[src/rtl/axi_frame_packer_if.sv]
//------------------------------------------------------------------------------
// Module      : axi_if
// Description : AXI-Stream bundle (tdata/tvalid/tready/tlast/tuser) with
//               master and slave modports.
// Revision    : 1.0 - initial release
//------------------------------------------------------------------------------
`default_nettype none

interface axi_if #(
    parameter int DATA_W = 32,
    parameter int USER_W = 8
);
    logic [DATA_W-1:0] tdata;
    logic              tvalid;
    logic              tready;
    logic              tlast;
    logic [USER_W-1:0] tuser;

    modport master (output tdata, output tvalid, output tlast, output tuser, input  tready);
    modport slave  (input  tdata, input  tvalid, input  tlast, input  tuser, output tready);
endinterface

`default_nettype wire

[src/rtl/axi_frame_packer.sv]
//------------------------------------------------------------------------------
// Module      : axi_frame_packer
// Description : Wraps each input AXI-Stream packet into header/payload/trailer
//               frames; optional trailer checksum under FRAME_CHECKSUM_EN.
// Revision    : 1.0 - initial release
//------------------------------------------------------------------------------
`default_nettype none

module axi_frame_packer #(
    parameter int         DATA_W    = 32,
    parameter int         USER_W    = 8,
    parameter int         MAX_BEATS = 256,
    parameter logic [7:0] SYNC      = 8'hA5
) (
    input  logic  clk,
    input  logic  rst_n,
    axi_if.slave  s_axi_if,
    axi_if.master m_axi_if
);

    generate
        if (DATA_W != 32) begin : g_bad_data_w
            $error("axi_frame_packer: DATA_W must be 32");
        end
        if (USER_W < 3 || USER_W > 8) begin : g_bad_user_w
            $error("axi_frame_packer: USER_W must be in 3..8");
        end
        if (MAX_BEATS < 1 || MAX_BEATS > 65535) begin : g_bad_max_beats
            $error("axi_frame_packer: MAX_BEATS must be in 1..65535");
        end
    endgenerate

    localparam logic [15:0] c_max_beats = 16'(MAX_BEATS);

    typedef enum logic [1:0] {
        ST_IDLE = 2'd0,
        ST_PAY  = 2'd1,
        ST_TRL  = 2'd2
    } state_t;

    state_t            r_state,  w_state_nxt;
    logic [31:0]       r_tdata,  w_tdata_nxt;
    logic [USER_W-1:0] r_tuser,  w_tuser_nxt;
    logic              r_tlast,  w_tlast_nxt;
    logic              r_tvalid, w_tvalid_nxt;
    logic [15:0]       r_seq,    w_seq_nxt;
    logic [15:0]       r_count,  w_count_nxt;
    logic              r_trunc,  w_trunc_nxt;

    logic              w_out_free;
    logic              w_s_tready;
    logic              w_accept;
    logic              w_hdr_load;
    logic [7:0]        w_chan;
    logic [15:0]       w_count_inc;
    logic [15:0]       w_csum;

    assign w_out_free  = !r_tvalid || m_axi_if.tready;
    assign w_s_tready  = (r_state == ST_PAY) && w_out_free;
    assign w_accept    = w_s_tready && s_axi_if.tvalid;
    assign w_hdr_load  = (r_state == ST_IDLE) && s_axi_if.tvalid && w_out_free;
    assign w_chan      = 8'(s_axi_if.tuser);
    assign w_count_inc = r_count + 16'd1;

`ifdef FRAME_CHECKSUM_EN
    logic [15:0] r_csum;

    always_ff @(posedge clk or negedge rst_n) begin
        if (!rst_n) begin
            r_csum <= 16'h0000;
        end else if (w_hdr_load) begin
            r_csum <= 16'h0000;
        end else if (w_accept) begin
            r_csum <= r_csum + s_axi_if.tdata[31:16] + s_axi_if.tdata[15:0];
        end
    end

    assign w_csum = r_csum;
`else
    assign w_csum = 16'h0000;
`endif

    always_ff @(posedge clk or negedge rst_n) begin
        if (!rst_n) begin
            r_state  <= ST_IDLE;
            r_tdata  <= '0;
            r_tuser  <= '0;
            r_tlast  <= 1'b0;
            r_tvalid <= 1'b0;
            r_seq    <= 16'h0000;
            r_count  <= 16'h0000;
            r_trunc  <= 1'b0;
        end else begin
            r_state  <= w_state_nxt;
            r_tdata  <= w_tdata_nxt;
            r_tuser  <= w_tuser_nxt;
            r_tlast  <= w_tlast_nxt;
            r_tvalid <= w_tvalid_nxt;
            r_seq    <= w_seq_nxt;
            r_count  <= w_count_nxt;
            r_trunc  <= w_trunc_nxt;
        end
    end

    always_comb begin
        w_state_nxt  = r_state;
        w_tdata_nxt  = r_tdata;
        w_tuser_nxt  = r_tuser;
        w_tlast_nxt  = r_tlast;
        // A free register with nothing new to load goes empty
        w_tvalid_nxt = w_out_free ? 1'b0 : r_tvalid;
        w_seq_nxt    = r_seq;
        w_count_nxt  = r_count;
        w_trunc_nxt  = r_trunc;

        case (r_state)
            ST_IDLE: begin
                // The first data beat stays on the input; only its tuser is read
                if (w_hdr_load) begin
                    w_tdata_nxt  = {SYNC, w_chan, r_seq};
                    w_tuser_nxt  = '0;
                    w_tlast_nxt  = 1'b0;
                    w_tvalid_nxt = 1'b1;
                    w_count_nxt  = 16'h0000;
                    w_state_nxt  = ST_PAY;
                end
            end
            ST_PAY: begin
                if (w_accept) begin
                    w_tdata_nxt  = s_axi_if.tdata;
                    w_tuser_nxt  = '0;
                    w_tuser_nxt[1:0] = 2'b01;
                    w_tlast_nxt  = 1'b0;
                    w_tvalid_nxt = 1'b1;
                    w_count_nxt  = w_count_inc;
                    if (s_axi_if.tlast) begin
                        w_trunc_nxt = 1'b0;
                        w_state_nxt = ST_TRL;
                    end else if (w_count_inc == c_max_beats) begin
                        w_trunc_nxt = 1'b1;
                        w_state_nxt = ST_TRL;
                    end
                end
            end
            ST_TRL: begin
                if (w_out_free) begin
                    w_tdata_nxt  = {r_count, w_csum};
                    w_tuser_nxt  = '0;
                    w_tuser_nxt[2:0] = {r_trunc, 2'b10};
                    w_tlast_nxt  = 1'b1;
                    w_tvalid_nxt = 1'b1;
                    w_seq_nxt    = r_seq + 16'd1;
                    w_state_nxt  = ST_IDLE;
                end
            end
            default: begin
                w_state_nxt = ST_IDLE;
            end
        endcase
    end

    assign s_axi_if.tready = w_s_tready;
    assign m_axi_if.tdata  = r_tdata;
    assign m_axi_if.tuser  = r_tuser;
    assign m_axi_if.tlast  = r_tlast;
    assign m_axi_if.tvalid = r_tvalid;

endmodule

`default_nettype wire

[src/flat_wrapper.sv]
// flat-port wrapper written by rule: the top's interface ports become plain ports
module axi_frame_packer_flat 
#(
    parameter int         DATA_W    = 32,
    parameter int         USER_W    = 8,
    parameter int         MAX_BEATS = 256,
    parameter logic [7:0] SYNC      = 8'hA5
)
  (clk, rst_n, s_axi_if_tdata, s_axi_if_tvalid, s_axi_if_tlast, s_axi_if_tuser, s_axi_if_tready, m_axi_if_tdata, m_axi_if_tvalid, m_axi_if_tlast, m_axi_if_tuser, m_axi_if_tready);
  axi_if #(.DATA_W(DATA_W), .USER_W(USER_W)) s_axi_if_i ();
  axi_if #(.DATA_W(DATA_W), .USER_W(USER_W)) m_axi_if_i ();
  input  logic clk;
  input  logic rst_n;
  input wire logic [$bits(s_axi_if_i.tdata)-1:0] s_axi_if_tdata;
  input wire logic [$bits(s_axi_if_i.tvalid)-1:0] s_axi_if_tvalid;
  input wire logic [$bits(s_axi_if_i.tlast)-1:0] s_axi_if_tlast;
  input wire logic [$bits(s_axi_if_i.tuser)-1:0] s_axi_if_tuser;
  output wire logic [$bits(s_axi_if_i.tready)-1:0] s_axi_if_tready;
  output wire logic [$bits(m_axi_if_i.tdata)-1:0] m_axi_if_tdata;
  output wire logic [$bits(m_axi_if_i.tvalid)-1:0] m_axi_if_tvalid;
  output wire logic [$bits(m_axi_if_i.tlast)-1:0] m_axi_if_tlast;
  output wire logic [$bits(m_axi_if_i.tuser)-1:0] m_axi_if_tuser;
  input wire logic [$bits(m_axi_if_i.tready)-1:0] m_axi_if_tready;
  assign s_axi_if_i.tdata = s_axi_if_tdata;
  assign s_axi_if_i.tvalid = s_axi_if_tvalid;
  assign s_axi_if_i.tlast = s_axi_if_tlast;
  assign s_axi_if_i.tuser = s_axi_if_tuser;
  assign s_axi_if_tready = s_axi_if_i.tready;
  assign m_axi_if_tdata = m_axi_if_i.tdata;
  assign m_axi_if_tvalid = m_axi_if_i.tvalid;
  assign m_axi_if_tlast = m_axi_if_i.tlast;
  assign m_axi_if_tuser = m_axi_if_i.tuser;
  assign m_axi_if_i.tready = m_axi_if_tready;
  axi_frame_packer #(.DATA_W(DATA_W), .USER_W(USER_W), .MAX_BEATS(MAX_BEATS), .SYNC(SYNC)) u_core (.clk(clk), .rst_n(rst_n), .s_axi_if(s_axi_if_i), .m_axi_if(m_axi_if_i));
endmodule
[config.mk]
export PLATFORM = asap7
export DESIGN_NAME = axi_frame_packer_flat
export DESIGN_NICKNAME = d
export VERILOG_FILES = /design/src/rtl/axi_frame_packer_if.sv /design/src/rtl/axi_frame_packer.sv /design/src/flat_wrapper.sv
export SDC_FILE = /design/constraint.sdc
export NUM_CORES = 1
export LEC_CHECK = 0
export BUFFER_PORTS_ARGS = -buffer_cell BUFx4_ASAP7_75t_R
export CAP_MARGIN = 10
export CORE_ASPECT_RATIO = 1.1
export CORE_MARGIN = 1
export CORE_UTILIZATION = 45
export CORNER = TC
export DETAILED_ROUTE_END_ITERATION = 6
export PLACE_DENSITY = 0.69
export SYNTH_ARGS = -nofsm -noshare
export SYNTH_HDL_FRONTEND = slang
export SYNTH_SLANG_ARGS = --single-unit
export TNS_END_PERCENT = 10
[constraint.sdc]
# times in ps, capacitances in fF
create_clock -name clk -period 600 [get_ports clk]
set_input_delay 120 -clock clk [delete_from_list [all_inputs] [get_ports clk]]
set_output_delay 120 -clock clk [all_outputs]
set_load 1 [all_outputs]
==> run metrics, run 1 <==
DR WL M4=118 microns; post-route minimum period=419 ps; Worst Path Arrival=464 ps; Starting Density=0.461; share of cells above drive strength 1=0.307; WP buf/inv=0; Worst Path Required=645 ps; Die Ht=13.6 microns; final hold vios=0; Sink Count=71; routed wire length on M3=approximately 520 microns; Num CTS Buffers=9; Worst Tran Pin Value=between 200 and 250 ps; Most Frequent Cell on Critical Path=OR5x1; Synth async-reset ratio=1.00; total grt overflow=0; CP Launch Type=register; Final Util=0.580; Layout area overhead=25.8%; RSZ-0062 raised after global routing=false; chip width=12.5 microns; Routed wire per std cell=1.82 microns; via count=around 3.9k; count of unique library cells instantiated by Yosys=30; vias in the first global route=3764; Resized cells post-CTS=0; first-pass GRT wire length=1.79 mm; sequential area share after synthesis=0.491; Finish-stage setup viols=0; static leakage=approximately 46 nW; depth of the CTS H-tree=3; Setup crit end kind=register; worst clock skew=3.80 ps; Via density=6.54; Synth Register Bits=71; Die Area=170 sq um; commonest cells after routing, fill and taps aside=91 x BUFx4, 71 x DFFASRHQNx1, 71 x TIEHIx1; compound-cell area share of the yosys netlist=0.229; Max-Cap Viols=0; CTS root buf=BUFx4; CTS tree=done; Max Freq=between 2000 and 2500 MHz; row count=42; top_reg_cell synth=DFFASRHQNx1; post-synthesis simple-gate area fraction=0.154; status=complete, no violations; largest net degree at the start of global routing=72; 1st-iter DRT viols=86; CP Max Fanout=17; total chip power=0.000571 W; clock buffer depth=2; Mapped Area=approximately 55 sq um; DPL Wire Length=799 microns; Cells after Synth=between 300 and 400; fin nets=559; Setup CP Type=reg -> reg; Hold/Removal Path Class=reg -> reg; Crit path largest cell delay=110 ps; DRT Wirelength=between 1 and 1.5 mm; Placer Congestion=0.546; CTS Hold Buffers Added=0; clock-pin transition on the worst setup and hold timing paths=21 ps; XOR/XNOR share of the synthesized area=0.0468; commonest non-fill, non-tap cell in the layout=BUFx4; final hold slack=~56 ps; IO Pins=88; pre-CTS WS=144 ps; area share of fa/ha/maj cells after synthesis=0; Syn Area/Cell=approximately 0.15 sq um; Final period util=0.698; Synthesis Warnings=1; Crit-path slowest cell=DFFASRHQNx1; # DRC=0; total track usage=0.0834; Pre-antenna DRT Iters=3; postcts setup bufs=0; # port buffers=82; TNS Setup=0 ps; clock latency at the later pin of the worst-skew pair=roughly 62 ps; DRT M2 WL=slightly above 400 microns; pins over their slew limit=0; largest family of logic cells by synthesized area=compound AO/OA/AOI/OAI gates; final setup margin=181 ps; # diodes=0; Antenna Nets Post-Route=0; Cell Chain, Critical Path=OR5x1 > OR4x1 > OR5x1 > OR5x1 > XOR2x2; Slew Limit Headroom=0.324; core area=119 sq um; Power Density=8280 nW/um^2; CP delay by family, top=simple AND/OR/NAND/NOR gates; IR drop worst, VDD=0.00344 V
## where the power goes
group	internal (W)	leakage, nW	switching (W)	total (W)
Clock	0.0000459	1.89	0.0000454	0.0000913
Sequential	0.000190	11.8	0.0000464	0.000236
Combinational	0.000137	32.1	0.000106	0.000243
## worst register-to-register path: stages, from the launching register on
cell         delay, ps
DFFASRHQNx1        110
OR5x1               75
OR4x1               58
OR5x1               68
OR5x1               55
XOR2x2              35
## cell type report
type	count	area, sq um
fillers	661	49.9
flip-flops and latches	71	26.9
multi-input cells	216	23.5
repair buffers	85	8.69
tie cells	76	3.32
well taps	84	2.45
inverters	55	2.41
clock buffers	15	1.59
## worst paths after layout
path / cells past startpoint / startpoint / slack, ps / to
setup / recovery: 5 / u_core.r_state[1] / 181 / u_core.r_seq[15]
min in group asynchronous: 1 / rst_n / 82 / u_core.m_axi_if.tdata[17]
max in group asynchronous: 1 / rst_n / 470 / u_core.m_axi_if.tuser[1]
setup reg to reg: 5 / u_core.r_state[1] / 181 / u_core.r_seq[15]
hold / removal: 1 / u_core.m_axi_if.tdata[26] / 56 / u_core.m_axi_if.tdata[26]
hold reg to reg: 1 / u_core.m_axi_if.tdata[26] / 56 / u_core.m_axi_if.tdata[26]
## state kept, by name (all words and copies together) (netlist names)
| register | count |
|---|---|
| u_core.r_seq | 16 |
| u_core.m_axi_if.tdata | 32 |
| u_core.m_axi_if.tuser | 3 |
| u_core.r_trunc | 1 |
| u_core.r_state | 2 |
| u_core.m_axi_if.tvalid | 1 |
| u_core.r_count | 16 |
## cell families after synthesis
family	count (synthesis)
and+or+nand+nor	92
AOI/OAI and AO/OA	108
other	2
DFF	71
xor gates and xnor gates	16
buffers and inverters	80
## per-layer routing
metal,vias to the layer above,part of all wire,GRT usage
M6,0,0,0
M7,-,0,0
M1,1468,-,-
M3,243,0.47,0.159
M5,0,0.040,0.0348
M4,45,0.11,0.0265
M2,2182,0.38,0.191
## synth_stat cells (3+ instances only)
cell type | count | area (sq um)
OR5x1 | 4 | 0.467
NOR2x1 | 6 | 0.525
AO221x1 | 7 | 1.02
BUFx2 | 25 | 1.82
OA21x2 | 8 | 0.816
OAI22x1 | 18 | 2.62
INVx1 | 55 | 2.41
OR2x2 | 9 | 0.787
AND3x1 | 15 | 1.31
AND2x2 | 10 | 0.875
OR4x1 | 7 | 0.714
XNOR2x2 | 4 | 0.642
XOR2x2 | 12 | 1.92
DFFASRHQNx1 | 71 | 26.9
OR3x1 | 16 | 1.40
AO32x1 | 3 | 0.350
OAI21x1 | 20 | 2.33
OA211x2 | 13 | 1.52
NAND2x1 | 22 | 1.92
AO21x1 | 32 | 2.80
## through the flow
step / std cells / instance area (sq um)
2_1_floorplan: 443 / 58.0
3_3_place_gp: 587 / 67.3
3_5_place_dp: 587 / 67.3
4_1_cts: 602 / 68.9
5_1_grt: 602 / 68.9
6_report: 602 / 68.9
Note: power is estimated with default switching activity, not from simulation.
==> inputs of run 2 (changes only) <==
==> constraint.sdc (replaced) <==
# times in ps, capacitances in fF
create_clock -name clk -period 420 [get_ports clk]
set_input_delay 84 -clock clk [delete_from_list [all_inputs] [get_ports clk]]
set_output_delay 84 -clock clk [all_outputs]
set_load 1 [all_outputs]
==> run metrics, run 2 (synthesized netlist as in run 1, its figures left out) <==
Die Ht=13.6 microns; Power Density=11600 nW/um^2; # DRC=0; clock latency at the later pin of the worst-skew pair=62 ps; chip width=about 13 microns; Finish-stage setup viols=0; M3 usage=0.158; DRT M2 WL=406 microns; fin nets=565; 1st-iter DRT viols=117; Routed wire per std cell=1.80 microns; row count=42; CTS Hold Buffers Added=0; total track usage=0.0821; # port buffers=82; CP Max Fanout=5; Final period util=0.897; CTS root buf=BUFx4; Layout area overhead=26.3%; first-pass GRT wire length=1.76 mm; CP delay by family, top=simple AND/OR/NAND/NOR gates; final hold vios=0; CTS tree=done; CP Launch Type=register; FILL cells=roughly 640; clock-pin transition on the worst setup and hold timing paths=21 ps; Cell Chain, Critical Path=OR2x2 > OR5x1 > OR4x1 > OR5x1 > OR5x1 > XOR2x2; Crit-path slowest cell=DFFASRHQNx1; post-route minimum period=between 300 and 400 ps; commonest non-fill, non-tap cell in the layout=BUFx4; Via density=6.56; total chip power=0.000805 W; Most Frequent Cell on Critical Path=OR5x1; vias in the first global route=around 3.8k; DRT Wirelength=1.09 mm; routed wire length on M3=slightly above 500 microns; Hold/Removal Path Class=in -> async; routing usage on M4=0.0323; Starting Density=0.461; largest net degree at the start of global routing=72; worst clock skew=4.03 ps; Placer Congestion=0.573; Antenna Nets Post-Route=0; clock buffer depth=2; Setup crit end kind=register; Max-Cap Viols=0; depth of the CTS H-tree=3; Worst Tran Pin Value=207 ps; pins over their slew limit=0; TNS Setup=0 ps; WP buf/inv=0; commonest cells after routing, fill and taps aside=91 x BUFx4, 71 x DFFASRHQNx1, 71 x TIEHIx1; Setup CP Type=reg -> reg; status=complete, no violations; Slew Limit Headroom=0.353; Sink Count=slightly above 70; grt peak-use layer=M2; static leakage=46.4 nW; share of cells above drive strength 1=0.314; total grt overflow=0; IO Pins=88; Crit path largest cell delay=about 75 ps; via count=about 4.0k; Die Area=170 sq um; Num CTS Buffers=9; Worst Path Required=465 ps; # diodes=0; M2 usage=0.186; Worst Path Arrival=421 ps; RSZ-0062 raised after global routing=false; Largest register FFs=32; Pre-antenna DRT Iters=4; postcts setup bufs=0; Max Freq=~2700 MHz; DPL Wire Length=823 microns; IR drop worst, VDD=between 0.004 and 0.005 V; Resized cells post-CTS=0; core area=approximately 120 sq um; DR WL M4=131 microns
run 2: worst register-to-register path: stages (launching register included):
cell and delay [ps]:
DFFASRHQNx1 75, OR2x2 33, OR5x1 52, OR4x1 45, OR5x1 64, OR5x1 54, XOR2x2 36
run 2: stage by stage:
stage	instances	setup WS (ps)	hold WS, ps	cell area (sq um)	util
2_1_floorplan	443	35.9	54.8	58.0	-
3_3_place_gp	593	30.5	56.5	67.8	0.571
3_5_place_dp	593	27.1	56.9	67.8	0.571
4_1_cts	607	43.8	46.3	69.2	0.582
5_1_grt	607	36.4	43.4	69.2	0.582
6_report	607	43.3	36.0	69.2	0.582
run 2: layer usage:
metal,share of wire,up-vias
M7,0,-
M2,0.37,2200
M4,0.12,50
M6,0,0
M3,0.47,255
M5,0.036,0
M1,-,1479
run 2: cell type report:
type	instances	area, sq um	share of cell area
tap	84	2.45	0.0354
multi-input combinational	216	23.5	0.340
timing repair buffer	91	9.16	0.132
tie	76	3.32	0.0481
inverter	55	2.41	0.0348
clock inverter	1	0.0729	0.00105
clock buffer	13	1.31	0.0190
sequential	71	26.9	0.389
run 2: worst paths after layout:
check / start / end / slack [ps] / cells past startpoint
min reg2reg: u_core.m_axi_if.tdata[17] / u_core.m_axi_if.tdata[17] / 56 / 1
min: rst_n / u_core.m_axi_if.tdata[20] / 36 / 1
max in group asynchronous: rst_n / u_core.r_count[13] / 317 / 1
min in group clk: s_axi_if_tdata[7] / u_core.m_axi_if.tdata[7] / 48 / 2
max: u_core.r_seq[0] / u_core.r_seq[15] / 43 / 6
max reg2reg: u_core.r_seq[0] / u_core.r_seq[15] / 43 / 6
run 2: power by group:
group | internal (W) | switching (W) | leakage (nW)
clock | 0.0000543 | 0.0000638 | 1.59
sequential | 0.000272 | 0.0000644 | 11.8
combinational | 0.000197 | 0.000154 | 33.0
total | 0.000523 | 0.000282 | 46.4
==> inputs of run 3 (changes only) <==
--- a/config.mk
+++ b/config.mk
@@ -7,7 +7,6 @@
 export LEC_CHECK = 0
 export BUFFER_PORTS_ARGS = -buffer_cell BUFx4_ASAP7_75t_R
 export CAP_MARGIN = 10
-export CORE_ASPECT_RATIO = 1.1
 export CORE_MARGIN = 1
 export CORE_UTILIZATION = 45
 export CORNER = TC
==> run metrics, run 3 (synthesized netlist as in run 1, its figures left out) <==
via count=around 4.0k; Num CTS Buffers=9; # port buffers=82; Via density=6.57; Routed wire per std cell=about 1.9 microns; Final period util=0.902; total chip power=0.000854 W; largest net degree at the start of global routing=72; Max-Cap Viols=0; Resized cells post-CTS=0; total track usage=0.0838; depth of the CTS H-tree=3; Sink Count=71; Pre-antenna DRT Iters=4; Finish-stage setup viols=0; total grt overflow=0; CTS Hold Buffers Added=0; routed wire length on M3=522 microns; Worst Path Arrival=424 ps; Hold/Removal Path Class=in -> async; # diodes=0; clock buffer depth=2; commonest non-fill, non-tap cell in the layout=BUFx4; pre-CTS WS=24.1 ps; Top Layer Used=M5; DPL Wire Length=824 microns; clock-pin transition on the worst setup and hold timing paths=23 ps; static leakage=47.6 nW; final hold vios=0; # DRC=0; CTS root buf=BUFx4; TNS Setup=0 ps; clock latency at the later pin of the worst-skew pair=62 ps; chip width=13.0 microns; non-filler cells, final=605; DRT Wirelength=1.13 mm; Antenna Nets Post-Route=0; DR WL M4=around 120 microns; postcts setup bufs=0; core area=118 sq um; Setup CP Type=reg -> reg; CP Launch Type=register; IR drop worst, VDD=about 0.0050 V; DRT M2 WL=445 microns; RSZ-0062 raised after global routing=false; first-pass GRT wire length=~1.8 mm; final hold slack=35.8 ps; 1st-iter DRT viols=127; CTS tree=done; Setup crit end kind=register; Slew Limit Headroom=0.294; Layout area overhead=27.5%; Worst Tran Pin Value=226 ps; CP Max Fanout=5; status=complete, no violations; Die Ht=13.0 microns; Power Density=12200 nW/um^2; Largest register FFs=32; Max Freq=2640 MHz; Starting Density=0.463; IO Pins=88; final setup margin=41.3 ps; pins over their slew limit=0; worst clock skew=3.69 ps; vias in the first global route=3699; Die Area=170 sq um; fin nets=between 500 and 600; Placed Instances=589; Placer Congestion=0.561; row count=40; commonest cells after routing, fill and taps aside=91 x BUFx4, 71 x DFFASRHQNx1, 71 x TIEHIx1; Worst Path Required=around 470 ps; share of cells above drive strength 1=0.316; post-route minimum period=379 ps
## run 3: cell types whose count changed in the layout (fill, tap and decap cells not counted)
cell,before,now
BUFx10,0,4
BUFx2,3,1
BUFx8,1,2
INVx3,1,0
## run 3: worst max-delay path: stages, from the launching register on
cell	delay, ps
DFFASRHQNx1	75
OR2x2	33
OR5x1	53
OR4x1	44
OR5x1	64
OR5x1	55
XOR2x2	36
## run 3: metrics by stage
stage               cell area, sq um   util
floorplan                       58.0      -
global placement                67.7  0.572
detailed placement              67.7  0.572
CTS                             69.8  0.590
global route                    69.8  0.590
finish                          69.8  0.590
## run 3: area by class of cell
| class | count | area, sq um |
|---|---|---|
| flip-flops and latches | 71 | 26.9 |
| repair buffers | 91 | 9.16 |
| tie cells | 76 | 3.32 |
| inverters | 55 | 2.41 |
| fillers | 624 | 48.6 |
| clock buffers | 16 | 2.16 |
| multi-input cells | 216 | 23.5 |
| well taps | 80 | 2.33 |
## run 3: final timing paths
check	endpoint	start	slack, ps	cells past startpoint
hold reg to reg	u_core.m_axi_if.tdata[29]	u_core.m_axi_if.tdata[29]	55	1
hold / removal	u_core.m_axi_if.tdata[19]	rst_n	36	1
min in group clk	u_core.m_axi_if.tdata[11]	s_axi_if_tdata[11]	46	2
setup reg to reg	u_core.r_seq[15]	u_core.r_seq[0]	41	6
max in group asynchronous	u_core.r_trunc	rst_n	312	1
setup / recovery	u_core.r_seq[15]	u_core.r_seq[0]	41	6
## run 3: layer usage
layer	global-route usage	vias up
M3	0.157	253
M5	0.0298	0
M7	0	-
M6	0	0
M1	-	1481
M2	0.203	2197
M4	0.0255	42
## run 3: power by group
part,internal (W),switching [W],total (W)
sequential,0.000271,0.0000640,0.000335
combinational,0.000197,0.000156,0.000353
clock,0.0000962,0.0000695,0.000166
